--- config.mk ---
export PLATFORM = asap7
export DESIGN_NAME = uart_rx_core
export DESIGN_NICKNAME = d
export VERILOG_FILES = /design/src/rtl/uart_pkg.sv /design/src/rtl/uart_sync.sv /design/src/rtl/uart_rx_core.sv
export SDC_FILE = /design/constraint.sdc
export NUM_CORES = 1
export LEC_CHECK = 0
export ABC_AREA = 1
export BUFFER_PORTS_ARGS = -buffer_cell BUFx2_ASAP7_75t_R
export CORE_MARGIN = 1
export CORE_UTILIZATION = 50
export CORNER = BC
export CTS_CLUSTER_DIAMETER = 20
export DETAILED_ROUTE_END_ITERATION = 10
export PLACE_DENSITY = 0.73
export SLEW_MARGIN = 20
export SYNTH_ARGS = -nofsm -noshare
export SYNTH_HDL_FRONTEND = slang
export SYNTH_SLANG_ARGS = --single-unit
--- constraint.sdc ---
# times in ps, capacitances in fF
create_clock -name clock -period 180 [get_ports clock]
set_input_delay 36 -clock clock [delete_from_list [all_inputs] [get_ports clock]]
set_output_delay 36 -clock clock [all_outputs]
set_load 2 [all_outputs]
--- src/rtl/uart_pkg.sv ---
`default_nettype none
// ============================================================================
// Module      : uart_pkg
// Description : Shared UART receive types and oversampling constants.
// Revision    : 1.0 - initial release
// ============================================================================
package uart_pkg;

    typedef enum logic [2:0] {
        IDLE   = 3'd0,
        START  = 3'd1,
        DATA   = 3'd2,
        PARITY = 3'd3,
        STOP   = 3'd4,
        BREAK  = 3'd5
    } rx_state_t;

    localparam int         OVERSAMPLE = 8;
    localparam logic [2:0] MID_TICK   = 3'd3;
    localparam logic [2:0] LAST_TICK  = 3'(OVERSAMPLE - 1);

endpackage
`default_nettype wire

--- src/rtl/uart_sync.sv ---
`default_nettype none
// ============================================================================
// Module      : uart_sync
// Description : STAGES-deep flop synchroniser for an asynchronous input.
// Revision    : 1.0 - initial release
// ============================================================================
module uart_sync #(
    parameter int   STAGES    = 2,
    parameter logic RESET_VAL = 1'b1
) (
    input  logic clock,
    input  logic reset_n,
    input  logic i_async,
    output logic o_sync
);

    logic [STAGES-1:0] r_sync;

    always_ff @(posedge clock or negedge reset_n) begin
        if (!reset_n) begin
            r_sync <= {STAGES{RESET_VAL}};
        end else begin
            r_sync <= {r_sync[STAGES-2:0], i_async};
        end
    end

    assign o_sync = r_sync[STAGES-1];

endmodule
`default_nettype wire

--- src/rtl/uart_rx_core.sv ---
`default_nettype none
// ============================================================================
// Module      : uart_rx_core
// Description : 8x-oversampled UART receiver with valid/ready output register.
//               Define UART_RX_PARITY_EN to add the parity bit and par_err.
// Revision    : 1.0 - initial release
// ============================================================================
module uart_rx_core
    import uart_pkg::*;
#(
    parameter int DATA_BITS   = 8,
    parameter int SYNC_STAGES = 2
) (
    input  logic                 clock,
    input  logic                 reset_n,
    input  logic                 ce_8,
    input  logic                 rxd,
    output logic [DATA_BITS-1:0] m_data,
    output logic                 m_valid,
    input  logic                 m_ready,
    output logic                 rx_busy,
    output logic                 frame_err,
    output logic                 overrun_err
`ifdef UART_RX_PARITY_EN
    ,
    input  logic                 parity_odd,
    output logic                 par_err
`endif
);

    localparam logic [2:0] c_LAST_BIT = 3'(DATA_BITS - 1);

    rx_state_t            r_state;
    rx_state_t            w_state_next;
    logic                 w_rxd_s;
    logic [2:0]           r_tick_cnt;
    logic [2:0]           r_bit_cnt;
    logic [DATA_BITS-1:0] r_shreg;
    logic                 w_tick_last;
    logic                 w_stop_sample;
    logic                 w_can_load;

    uart_sync #(
        .STAGES    (SYNC_STAGES),
        .RESET_VAL (1'b1)
    ) u_rxd_sync (
        .clock   (clock),
        .reset_n (reset_n),
        .i_async (rxd),
        .o_sync  (w_rxd_s)
    );

    assign w_tick_last   = ce_8 && (r_tick_cnt == LAST_TICK);
    assign w_stop_sample = w_tick_last && (r_state == STOP);
    assign w_can_load    = !m_valid || m_ready;
    assign rx_busy       = (r_state != IDLE);

    always_ff @(posedge clock or negedge reset_n) begin
        if (!reset_n) begin
            r_state <= IDLE;
        end else begin
            r_state <= w_state_next;
        end
    end

    always_comb begin
        w_state_next = r_state;
        if (ce_8) begin
            case (r_state)
                IDLE:    if (!w_rxd_s) w_state_next = START;
                START:   if (r_tick_cnt == MID_TICK) w_state_next = w_rxd_s ? IDLE : DATA;
                DATA: begin
                    if (w_tick_last && (r_bit_cnt == c_LAST_BIT)) begin
`ifdef UART_RX_PARITY_EN
                        w_state_next = PARITY;
`else
                        w_state_next = STOP;
`endif
                    end
                end
`ifdef UART_RX_PARITY_EN
                PARITY:  if (w_tick_last) w_state_next = STOP;
`endif
                STOP:    if (w_tick_last) w_state_next = w_rxd_s ? IDLE : BREAK;
                BREAK:   if (w_rxd_s) w_state_next = IDLE;
                default: w_state_next = IDLE;
            endcase
        end
    end

    // Ticks restart at the start-bit decision so every later sample lands at tick 7.
    always_ff @(posedge clock or negedge reset_n) begin
        if (!reset_n) begin
            r_tick_cnt <= '0;
            r_bit_cnt  <= '0;
            r_shreg    <= '0;
        end else if (ce_8) begin
            if ((r_state == IDLE) || ((r_state == START) && (r_tick_cnt == MID_TICK))) begin
                r_tick_cnt <= '0;
                r_bit_cnt  <= '0;
            end else begin
                r_tick_cnt <= r_tick_cnt + 3'd1;
            end
            if ((r_state == DATA) && (r_tick_cnt == LAST_TICK)) begin
                r_shreg <= {w_rxd_s, r_shreg[DATA_BITS-1:1]};
                if (r_bit_cnt != c_LAST_BIT) begin
                    r_bit_cnt <= r_bit_cnt + 3'd1;
                end
            end
        end
    end

`ifdef UART_RX_PARITY_EN
    logic r_par_bit;

    always_ff @(posedge clock or negedge reset_n) begin
        if (!reset_n) begin
            r_par_bit <= 1'b0;
            par_err   <= 1'b0;
        end else begin
            if (w_tick_last && (r_state == PARITY)) begin
                r_par_bit <= w_rxd_s;
            end
            par_err <= w_stop_sample && (r_par_bit != ((^r_shreg) ^ parity_odd));
        end
    end
`endif

    // A word arriving while the previous one is still unread is dropped, not queued.
    always_ff @(posedge clock or negedge reset_n) begin
        if (!reset_n) begin
            m_data      <= '0;
            m_valid     <= 1'b0;
            frame_err   <= 1'b0;
            overrun_err <= 1'b0;
        end else begin
            frame_err   <= w_stop_sample && !w_rxd_s;
            overrun_err <= w_stop_sample && w_rxd_s && !w_can_load;
            if (w_stop_sample && w_rxd_s && w_can_load) begin
                m_data  <= r_shreg;
                m_valid <= 1'b1;
            end else if (m_valid && m_ready) begin
                m_valid <= 1'b0;
            end
        end
    end

endmodule
`default_nettype wire

[Word level (Yosys, flattened, before mapping)]
Index checks and enable logic that the tools add are counted.
Storage, ports and cells
  register bits after elaboration: 30
  output and inout bits: 12
  logic and storage cells: 58
Cells by class
  add/sub/neg operators: 2
  equality and inequality tests: 13
  multiplexer cells: 14
  reduce and logical (&&, ||, !) cells: 20
Operators by type and width (count)
  $mux W3: 10
  $pmux W3 S5: 1
  $eq A3 B3 Y1 const B: 4
  $logic_and A1 B1 Y1: 10
  $ne A2 B2 Y1 const B: 4
  $add A3 B1 Y3 const B: 2
  $eq A3 B2 Y1 const B: 2
  $reduce_and A6 Y1: 1
  $eq A3 B1 Y1 const B: 1
  $logic_not A1 Y1: 3
  $logic_not A3 Y1: 1
  $ne A3 B3 Y1 const B: 1
  $reduce_bool A3 Y1: 1
  $logic_or A1 B1 Y1: 2
  $mux W1: 2
  $mux W2: 1
  $ne A2 B1 Y1 const B: 1
  $reduce_and A2 Y1: 1
  $reduce_bool A2 Y1: 1

[Logic depth before layout (Yosys ltp)]
Gate-level depths: netlist of the first run.
  word-level depth: 6
  depth in mapped cells: 9
  depth with buffers taken out: 8

[By module]
A second synthesis of the first run with hierarchy kept.
Second synthesis, totals
  cell total of the unflattened synthesis: 174
  area, all modules: 25.253 um^2
By module, submodules not included
  uart_rx_core: times used 1, cells each 169, area an instance 24.305 um^2
  uart_sync: times used 1, cells each 5, area an instance 0.948 um^2

[Least setup slack after synthesis of the first run]
Ideal clock, no wire load.
  path type: register -> register
  from: register r_state[0]
  to: register r_bit_cnt[0]
  library setup time: 15.0 ps
  arrival: 166.5 ps
  required time: 165.0 ps
  slack: -1.5 ps
  cell stages (with the launch flop): 8
  buffers on the path: 0
  period minus slack after synthesis: 181.5 ps
  cell sequence: DFFASRHQNx1 INVx1 NAND2x1 NOR2x1 AO21x1 OAI21x1 NAND2x1 NAND2x1
On the way
  longest elaborated chain between the ends: 6
Ends and longest elaborated chain
  from (decl): line uart_rx_core.sv:33  | rx_state_t r_state;
  from (signal assigned): line uart_rx_core.sv:62  | r_state <= w_state_next;
  $eq A3 B1 Y1: line uart_rx_core.sv:98  | if ((r_state == IDLE) || ((r_state == START) && (r_tick_cnt == MID_TICK))) begin
  $logic_and A1 B1 Y1: line uart_rx_core.sv:98
  $logic_or A1 B1 Y1: line uart_rx_core.sv:98
  $mux W3: line uart_rx_core.sv:98
  $mux W3: line uart_rx_core.sv:106  | if (r_bit_cnt != c_LAST_BIT) begin
  $mux W3 (*): line uart_rx_core.sv:104  | if ((r_state == DATA) && (r_tick_cnt == LAST_TICK)) begin
  to (signal assigned): line uart_rx_core.sv:107  | r_bit_cnt <= r_bit_cnt + 3'd1;
  to (decl): line uart_rx_core.sv:37  | logic [2:0] r_bit_cnt;
Mark *: on every way between the ends. The rest lies on a longest branch, timed or not.
A chain may end at the register's enable or synchronous reset.

[Worst setup path after layout of the first run]
  from: register r_state[0]
  to: register m_data[6]
On the way
  longest elaborated chain between the ends: 4
Ends and longest elaborated chain
  $eq A3 B3 Y1: line uart_rx_core.sv:54  | assign w_stop_sample = w_tick_last && (r_state == STOP);
  $logic_and A1 B1 Y1: line uart_rx_core.sv:54
  $logic_and A1 B1 Y1 (2 in a row): line uart_rx_core.sv:139  | if (w_stop_sample && w_rxd_s && w_can_load) begin
  to (signal assigned): line uart_rx_core.sv:140  | m_data <= r_shreg;
  to (decl): line uart_rx_core.sv:18  | output logic [DATA_BITS-1:0] m_data,
No other way between the ends.

==> impl_metrics.yaml, run 1 <==
run_status:
  status: "complete, no violations"
finish:
  fin_cells: 297
  nets: 250
  fill_cells: 284
  finalInstanceArea_sq_um: 31.2
  antenna_cells: 0
  drive_gt1_share_pct: 29.0
  area.growth.synth_to_final_pct: 23.3
logic_synthesis:
  synthCells: 179
  yosys.cell_types.count: 26
  synth_top_area_cell: "DFFASRHQNx1"
  ys_seq_area_share_pct: 44.9
  yosysMostFrequentCell: "DFFASRHQNx1"
  ys_async_sr_fraction_pct: 100
  ys.flop_type: "DFFASRHQNx1"
  syn_avg_cell_area_sq_um: 0.142
  syn_area_sq_um: 25.3
  yosysTopAreaCellShare_pct: 44.9
  ys_top_cells_by_count: "30 x DFFASRHQNx1, 25 x INVx1, 21 x NAND2x1"
  ys_ff_latch: 30
  synth_warnings: 1
  synth_area_leaders: "DFFASRHQNx1 45%, NAND2x1 7.2%, NOR2x1 5.9%"
setup_path:
  max_stage_delay_ps: 47
  cp-start-kind: "register"
  path_class: "reg2reg"
  crit_required_ps: 204
  slowest_stage: "DFFASRHQNx1"
  path_cells: "BUFx3 -> BUFx3 -> NAND3x2 -> INVx3 -> AND3x2 -> AO21x1 -> NAND2x1"
  worst_r2r_path_depth: 7
  critPathCaptureType: "register"
  cpMostUsedCell: "BUFx3"
  crit_arrival_ps: 200
  critPathMaxFanout: 10
clock_network:
  cts_tree: "done"
  clkLatencyLatePin_ps: 36
  numCtsBuffers: 5
  clkSinkCount: 30
  clock_path_buffers: 2
  cts_root_buffer: "BUFx2"
  clk_pin_slew_ps: 21
  htree_num_levels: 2
timing:
  tightest_slew_ps: 67.5
  max_freq_mhz: 5670
  period_share_pct: 98.0
  clock_skew_ps: 3.06
  drv_slew: 0
  period_needed_ps: 176
  finalSetupViolCount: 0
  relSlewSlack_pct: 78.9
  hold_viol_final: 0
  rsz0062_at_grt: "true"
die:
  pin_count: 17
  start_util_pct: 51.0
  die_x_um: 9.12
  rows: 26
  die_height_um: 9.12
  fp.dieArea_sq_um: 83.1
  core_area_sq_um: 49.7
routing:
  initialDrtViolationCount: 36
  via_count: 1636
  first_pass_iters: 4
  wire_per_inst_um: 1.33
  drtAntennaViolNets: 0
  vias_per_cell: 5.51
  wirelength_um: 394
  drc: 0
placement:
  hpwl_um: 302
  placed_area_sq_um: 29.6
  io_buffers: 16
  gp_congestion: 0.523
  placed_cells: 282
pwr:
  power_leakage_nw: 16.5
  vdd_drop_max_v: 0.00613
  power_w: 0.00115
  powerDensity_mw_per_mm2: 36600
grt:
  grt_overflow: 0
  grt_usage_pct: 6.67
  grt_pass1_vias: 1564
  grt_pass1_wl_um: 686
  grt_max_degree: 20
run:
  max_cap_viol_count: 0
worst_hold_path:
  min_path_type: "in2async"
-- per-stage QoR --
step	TNS, ps	util [%]	setup WS [ps]	hold slack [ps]
finish	0	62.9	3.52	4.51
global route	-4.52	62.9	-1.20	2.55
CTS	0	61.9	0.509	4.49
detailed placement	-0.465	59.6	-0.465	31.7
global placement	0	59.6	1.07	31.0
floorplan	0	-	5.02	10.2
-- routing by layer --
metal	wire length, um	global-route usage (%)	vias to the layer above
M2	157	15.4	880
M1	-	-	674
M5	8	1.93	0
M4	35	2.57	11
M6	0	0	0
M3	192	12.7	71
M7	0	0	-
-- final cells by class --
cell class	instances	area, sq um	area share, %
Sequential cell	30	11.4	36.4
Clock buffer	6	0.539	1.73
Inverter	29	1.40	4.48
Tie cell	30	1.31	4.20
Timing Repair Buffer	40	3.41	10.9
Clock inverter	1	0.0729	0.233
Multi-Input combinational cell	109	11.6	37.2
Tap cell	52	1.52	4.85
-- path summary, 6_finish.rpt --
check                                      from              endpoint  slack, ps
max                                  r_state[0]             m_data[6]          4
min                                     reset_n            r_state[0]          5
max reg2reg                          r_state[0]             m_data[6]          4
min reg2reg                u_rxd_sync.r_sync[0]  u_rxd_sync.r_sync[1]         31
max in group asynchronous               reset_n             m_data[3]        126
min in group clock                          rxd  u_rxd_sync.r_sync[0]          8
-- registers in the layout, summed over array words and instances, names as in the netlist --
signal / flops
r_tick_cnt: 3
u_rxd_sync.r_sync: 2
frame_err: 1
r_state: 3
r_bit_cnt: 3
overrun_err: 1
m_valid: 1
r_shreg: 8
m_data: 8
-- placed cells by master (no fill, tap or decap) --
cell type	n
INVx3	3
AO21x2	1
NAND3x2	3
BUFx4f	1
NOR2x1	16
AO21x1	14
AND2x2	2
AND3x2	1
BUFx2	21
OAI21x1	8
AOI21x1	11
OR5x1	8
DFFASRHQNx1	30
TIEHIx1	30
BUFx8	1
OR2x2	1
INVx1	24
BUFx6f	2
NAND2x2	3
NOR3x1	2
INVx2	2
NAND3x1	1
INVx4	1
OA21x2	5
AND3x1	8
NAND2x1	21
NOR2x2	3
BUFx3	21
AND4x1	1
-- worst max-delay path, delay by kind of cell, from the launching register on --
| kind | cells | cell delay, ps |
|---|---|---|
| compound gates | 1 | 21 |
| simple gates | 3 | 46 |
| flops | 1 | 47 |
| buf+inv | 3 | 46 |
-- cells by family (layout without fill, tap and decap cells) --
group	count (synthesis)	in the layout	share of synthesized area [%]
and+or+nand+nor	70	70	29.1
DFF	30	30	44.9
buffers and inverters	39	76	9.95
other	1	30	0.173
AOI/OAI and AO/OA	39	39	15.9
-- power breakdown --
part / switching, W / leakage [nW] / internal [W]
clock network: 0.0000839 / 0.419 / 0.0000652
registers: 0.0000589 / 3.58 / 0.000329
logic: 0.000341 / 12.5 / 0.000267
-- repair_timing --
item / 4_1_cts / 5_1_grt
setup endpoints to repair: 5 / 7
resized for setup: 2 / 9
setup buffers: 6 / 3
endpoints found under the hold margin: 1 / 0
pin swaps: 0 / 5
hold buffers: 1 / 0
Note: power is estimated with default switching activity, not from simulation.
==> run 2, diff against run 1 <==
--- a/constraint.sdc
+++ b/constraint.sdc
@@ -3,3 +3,3 @@
 set_input_delay 36 -clock clock [delete_from_list [all_inputs] [get_ports clock]]
 set_output_delay 36 -clock clock [all_outputs]
-set_load 2 [all_outputs]
+set_load 1 [all_outputs]
==> run 2 against run 1 <==
Against the previous run:
- clock power hardly changed
- routed wire length is 1.8% lower
- register-to-register slack hardly changed
- hold slack worse by 1.2 ps
- via count is 0.92% lower
- sequential power hardly changed
- sequential share of layout area is 0.39 points higher
- maximum frequency is 0.44% lower
- die area stayed put
- cell area is 1.1% lower
- sequential cell count stayed put
- largest power group unchanged
- combinational power is 5.6% lower
==> impl_metrics.yaml, run 2 (synthesis results as in run 1) <==
grt:
  grt_max_degree: 20
  grt-busiest-layer: "M2"
  grt_pass1_wl_um: 682
  grt_use_m3_pct: 12.7
  use_m4_pct: 2.57
  grt_overflow: 0
  grt_usage_pct: 6.61
  grt_pass1_vias: 1560
  use_m2_pct: 15.2
setup_path:
  r2r_start: "r_state[1]"
  cpMostUsedCell: "NAND2x1"
  max_stage_delay_ps: 51
  path_class: "reg2reg"
  path_cells: "BUFx6f -> NAND2x1 -> NOR2x1 -> AO21x2 -> OAI21x1 -> NAND2x1 -> NAND2x1"
  crit_start: "r_state[1]"
  cp-start-kind: "register"
  critPathCaptureType: "register"
  crit_arrival_ps: 200
  slowest_stage: "DFFASRHQNx1"
  crit_required_ps: 203
  critPathMaxFanout: 5
finish:
  nets: 247
  fill_cells: 293
  antenna_cells: 0
  drive_gt1_share_pct: 28.1
  largest_registers: "m_data: 8 flops, r_shreg: 8 flops"
  finalInstanceArea_sq_um: 30.9
  final_cell_mix: "30 x DFFASRHQNx1, 30 x TIEHIx1, 24 x INVx1, 22 x BUFx2, 21 x NAND2x1"
  fin_util_pct: 62.2
  area.growth.synth_to_final_pct: 22.0
routing:
  drc: 0
  vias_per_cell: 5.51
  wire_per_inst_um: 1.32
  drtAntennaViolNets: 0
  wirelength_um: 387
  via_count: 1621
  first_pass_iters: 4
  initialDrtViolationCount: 23
timing:
  finalSetupViolCount: 0
  max_freq_mhz: 5640
  rsz0062_at_grt: "true"
  period_needed_ps: 177
  clock_skew_ps: 3.07
  hold_viol_final: 0
  tightest_slew_ps: 72.7
  drv_slew: 0
  period_share_pct: 98.5
  relSlewSlack_pct: 77.3
clock_network:
  clkSinkCount: 30
  cts_root_buffer: "BUFx2"
  cts_tree: "done"
  clock_path_buffers: 2
  htree_num_levels: 2
  clk_pin_slew_ps: 19
  numCtsBuffers: 5
  clkLatencyLatePin_ps: 36
die:
  pin_count: 17
  die_x_um: 9.12
  die_height_um: 9.12
  core_area_sq_um: 49.7
  start_util_pct: 51.0
  fp.dieArea_sq_um: 83.1
  rows: 26
run:
  max_cap_viol_count: 0
pwr:
  powerDensity_mw_per_mm2: 36000
  power_leakage_nw: 16.1
  vdd_drop_max_v: 0.00614
  power_w: 0.00111
placement:
  gp_congestion: 0.523
  hpwl_um: 302
  placed_area_sq_um: 29.6
  io_buffers: 16
run_status:
  status: "complete, no violations"
worst_hold_path:
  min_path_type: "in2async"
[run 2: final timing paths]
path                                        endpoint  slack (ps)  cells after the start
worst max-delay path                    r_bit_cnt[0]           3                      7
worst min-delay path                      r_state[2]           3                      1
worst max register to register          r_bit_cnt[0]           3                      7
worst min register to register  u_rxd_sync.r_sync[1]          31                      1
max in group asynchronous                  m_data[3]         128                      2
min in group clock              u_rxd_sync.r_sync[0]           8                      2
[run 2: metrics by stage]
stage / TNS [ps] / worst slack (ps) / hold slack [ps] / std cells
2_1_floorplan: 0 / 5.02 / 10.2 / 208
6_report: 0 / 2.73 / 3.34 / 294
3_5_place_dp: -0.465 / -0.465 / 31.7 / 282
4_1_cts: 0 / 0.422 / 4.49 / 294
5_1_grt: -6.07 / -1.99 / 3.29 / 294
3_3_place_gp: 0 / 1.07 / 31.0 / 282
[run 2: repair_timing]
item / CTS / global route
setup endpoints to repair: 5 / 15
setup buffers: 5 / 1
pin swaps: 0 / 4
gates resized for setup: 1 / 5
hold buffers: 1 / 0
hold endpoints to repair: 1 / 0
[run 2: where the power goes]
part | switching (W) | leakage [nW] | internal [W] | total, W
logic | 0.000325 | 12.1 | 0.000249 | 0.000574
clock network | 0.0000841 | 0.419 | 0.0000652 | 0.000149
registers | 0.0000590 | 3.58 | 0.000329 | 0.000388
[run 2: area by class of cell]
cell class,count,area [sq um],share of cell area (%)
repair buffers,37,3.08,9.95
well taps,52,1.52,4.91
tie cells,30,1.31,4.25
clock buffers,6,0.539,1.75
clock inverters,1,0.0729,0.236
multi-input cells,109,11.6,37.6
flip-flops and latches,30,11.4,36.8
inverters,29,1.40,4.53
[run 2: metal layers]
layer / up-vias / routed length (um)
M1: 668 / -
M2: 888 / 158
M3: 54 / 192
M4: 11 / 27
M5: 0 / 8
M6: 0 / 0
M7: - / 0
[run 2: worst max-delay path, delay by kind of cell (launching register included)]
family | cells | cell delay, ps
compound gates | 2 | 40
simple gates | 4 | 48
flops | 1 | 51
buf+inv | 1 | 21
==> run 3, diff against run 2 <==
Settings changed: CTS_BUF_LIST set to BUFx2_ASAP7_75t_R BUFx4_ASAP7_75t_R BUFx8_ASAP7_75t_R, REMOVE_ABC_BUFFERS set to 1.
==> run 3 against run 2 <==
Against the previous run:
- cell area increased by 2.5%
- first-iteration DRC count increased by 30%
- count of clock-buffer cells in the layout unchanged
- cell count increased by 2.4%
- utilization increased by 1.6 points
- largest cell class unchanged
- largest power group unchanged
- highest routed layer unchanged
==> impl_metrics.yaml, run 3 (synthesis results as in run 1) <==
run_status:
  status: "complete, no violations"
clock_network:
  clk_pin_slew_ps: 23
  clock_path_buffers: 2
  clkSinkCount: 30
  cts_root_buffer: "BUFx2"
  clkLatencyLatePin_ps: 37
  htree_num_levels: 2
  numCtsBuffers: 5
  cts_tree: "done"
finish:
  nets: 253
  fill_cells: 279
  drive_gt1_share_pct: 30.5
  antenna_cells: 0
  area.growth.synth_to_final_pct: 25.1
  largest_registers: "m_data: 8 flops, r_shreg: 8 flops"
  finalInstanceArea_sq_um: 31.7
  fin_cells: 301
  final_cell_mix: "30 x DFFASRHQNx1, 30 x TIEHIx1, 24 x INVx1, 24 x BUFx3, 21 x BUFx2"
grt:
  grt_pass1_vias: 1673
  grt_usage_pct: 6.88
  grt_pass1_wl_um: 707
  grt_max_degree: 21
  grt_overflow: 0
routing:
  vias_per_cell: 5.73
  wirelength_um: 425
  drtAntennaViolNets: 0
  m2_length_um: 159
  first_pass_iters: 3
  via_count: 1726
  drc: 0
  dr_wl_m3_um: 225
  wire_per_inst_um: 1.41
  routed-wl-m4_um: 30
  initialDrtViolationCount: 30
setup_path:
  regToRegSetupSlack_ps: 0.4
  critPathMaxFanout: 3
  path_class: "reg2out"
  cp-start-kind: "register"
  crit_required_ps: 144
  critPathCaptureType: "primary output"
  crit_arrival_ps: 144
die:
  rows: 26
  core_area_sq_um: 49.7
  start_util_pct: 51.0
  fp.dieArea_sq_um: 83.1
  die_x_um: 9.12
  pin_count: 17
  die_height_um: 9.12
placement:
  hpwl_um: 301
  placed_area_sq_um: 29.7
  gp_congestion: 0.539
  io_buffers: 16
  placed_cells: 283
pwr:
  p_sw_share_pct: 42.6
  p_int_w: 0.000672
  power_frac_comb_pct: 52.9
  power_leakage_nw: 16.9
  powerDensity_mw_per_mm2: 36900
  p_sw_w: 0.000499
  vdd_drop_max_v: 0.00594
  clockPowerShare_pct: 13.7
  seq_power_share_pct: 33.3
timing:
  period_needed_ps: 180
  rsz0062_at_grt: "true"
  clock_skew_ps: 3.26
  finalSetupViolCount: 0
  hold_viol_final: 0
  relSlewSlack_pct: 78.3
  tightest_slew_ps: 69.3
  period_share_pct: 99.9
  max_freq_mhz: 5560
  drv_slew: 0
worst_hold_path:
  min_path_type: "in2async"
run:
  max_cap_viol_count: 0
-- run 3: routing by layer --
metal  up-vias  GRT usage (%)  part of all wire [%]
M5           0           2.15                   2.1
M3          60           13.5                    53
M6           0              0                     0
M4          13           2.57                   7.1
M7           -              0                     0
M2         970           15.4                    37
M1         683              -                     -
-- run 3: stage by stage --
stage / hold slack (ps) / setup TNS [ps] / util [%] / setup WS, ps / total power, W
CTS: 4.41 / -3.75 / 62.7 / -2.55 / 0.00114
detailed placement: 31.7 / 0 / 59.8 / 6.48 / 0.000936
floorplan: 10.2 / -153 / - / -15.0 / 0.000787
global route: 2.74 / -11.8 / 63.8 / -5.50 / 0.00121
finish: 3.94 / 0 / 63.8 / 0.0920 / 0.00117
global placement: 31.2 / 0 / 59.8 / 7.75 / 0.000931
-- run 3: layout make-up --
type / count / area [sq um] / share of cell area, %
flip-flops and latches: 30 / 11.4 / 35.9
tie cells: 30 / 1.31 / 4.14
repair buffers: 42 / 3.53 / 11.1
inverters: 29 / 1.40 / 4.42
clock inverters: 2 / 0.146 / 0.460
multi-input cells: 110 / 11.9 / 37.5
well taps: 52 / 1.52 / 4.78
clock buffers: 6 / 0.539 / 1.70
-- run 3: power by group through the flow --
stage	Combinational (W)	Clock [W]	Sequential [W]
floorplan	0.000370	0	0.000417
global placement	0.000532	0	0.000399
detailed placement	0.000535	0	0.000401
CTS	0.000588	0.000162	0.000389
global route	0.000647	0.000168	0.000395
finish	0.000620	0.000161	0.000390
-- run 3: repair_timing --
action | 4_1_cts | 5_1_grt
resized for setup | 6 | 6
pin swaps | 1 | 10
setup buffers | 7 | 3
gates cloned | 0 | 1
hold endpoints to repair | 1 | 0
endpoints found under the setup margin | 1 | 19
hold buffers | 1 | 0
-- run 3: worst paths after layout --
path	from	to	cells past startpoint
setup / recovery	r_state[1]	rx_busy	4
hold / removal	reset_n	r_state[2]	1
setup reg to reg	r_state[1]	r_bit_cnt[0]	7
hold reg to reg	u_rxd_sync.r_sync[0]	u_rxd_sync.r_sync[1]	1
max in group asynchronous	reset_n	m_data[4]	2
min in group clock	rxd	u_rxd_sync.r_sync[0]	2
-- run 3: worst max-delay path: stages (launching register included) --
cell	delay, ps
DFFASRHQNx1	51
NAND2x1	16
NOR2x1	16
INVx1	9
BUFx3	13
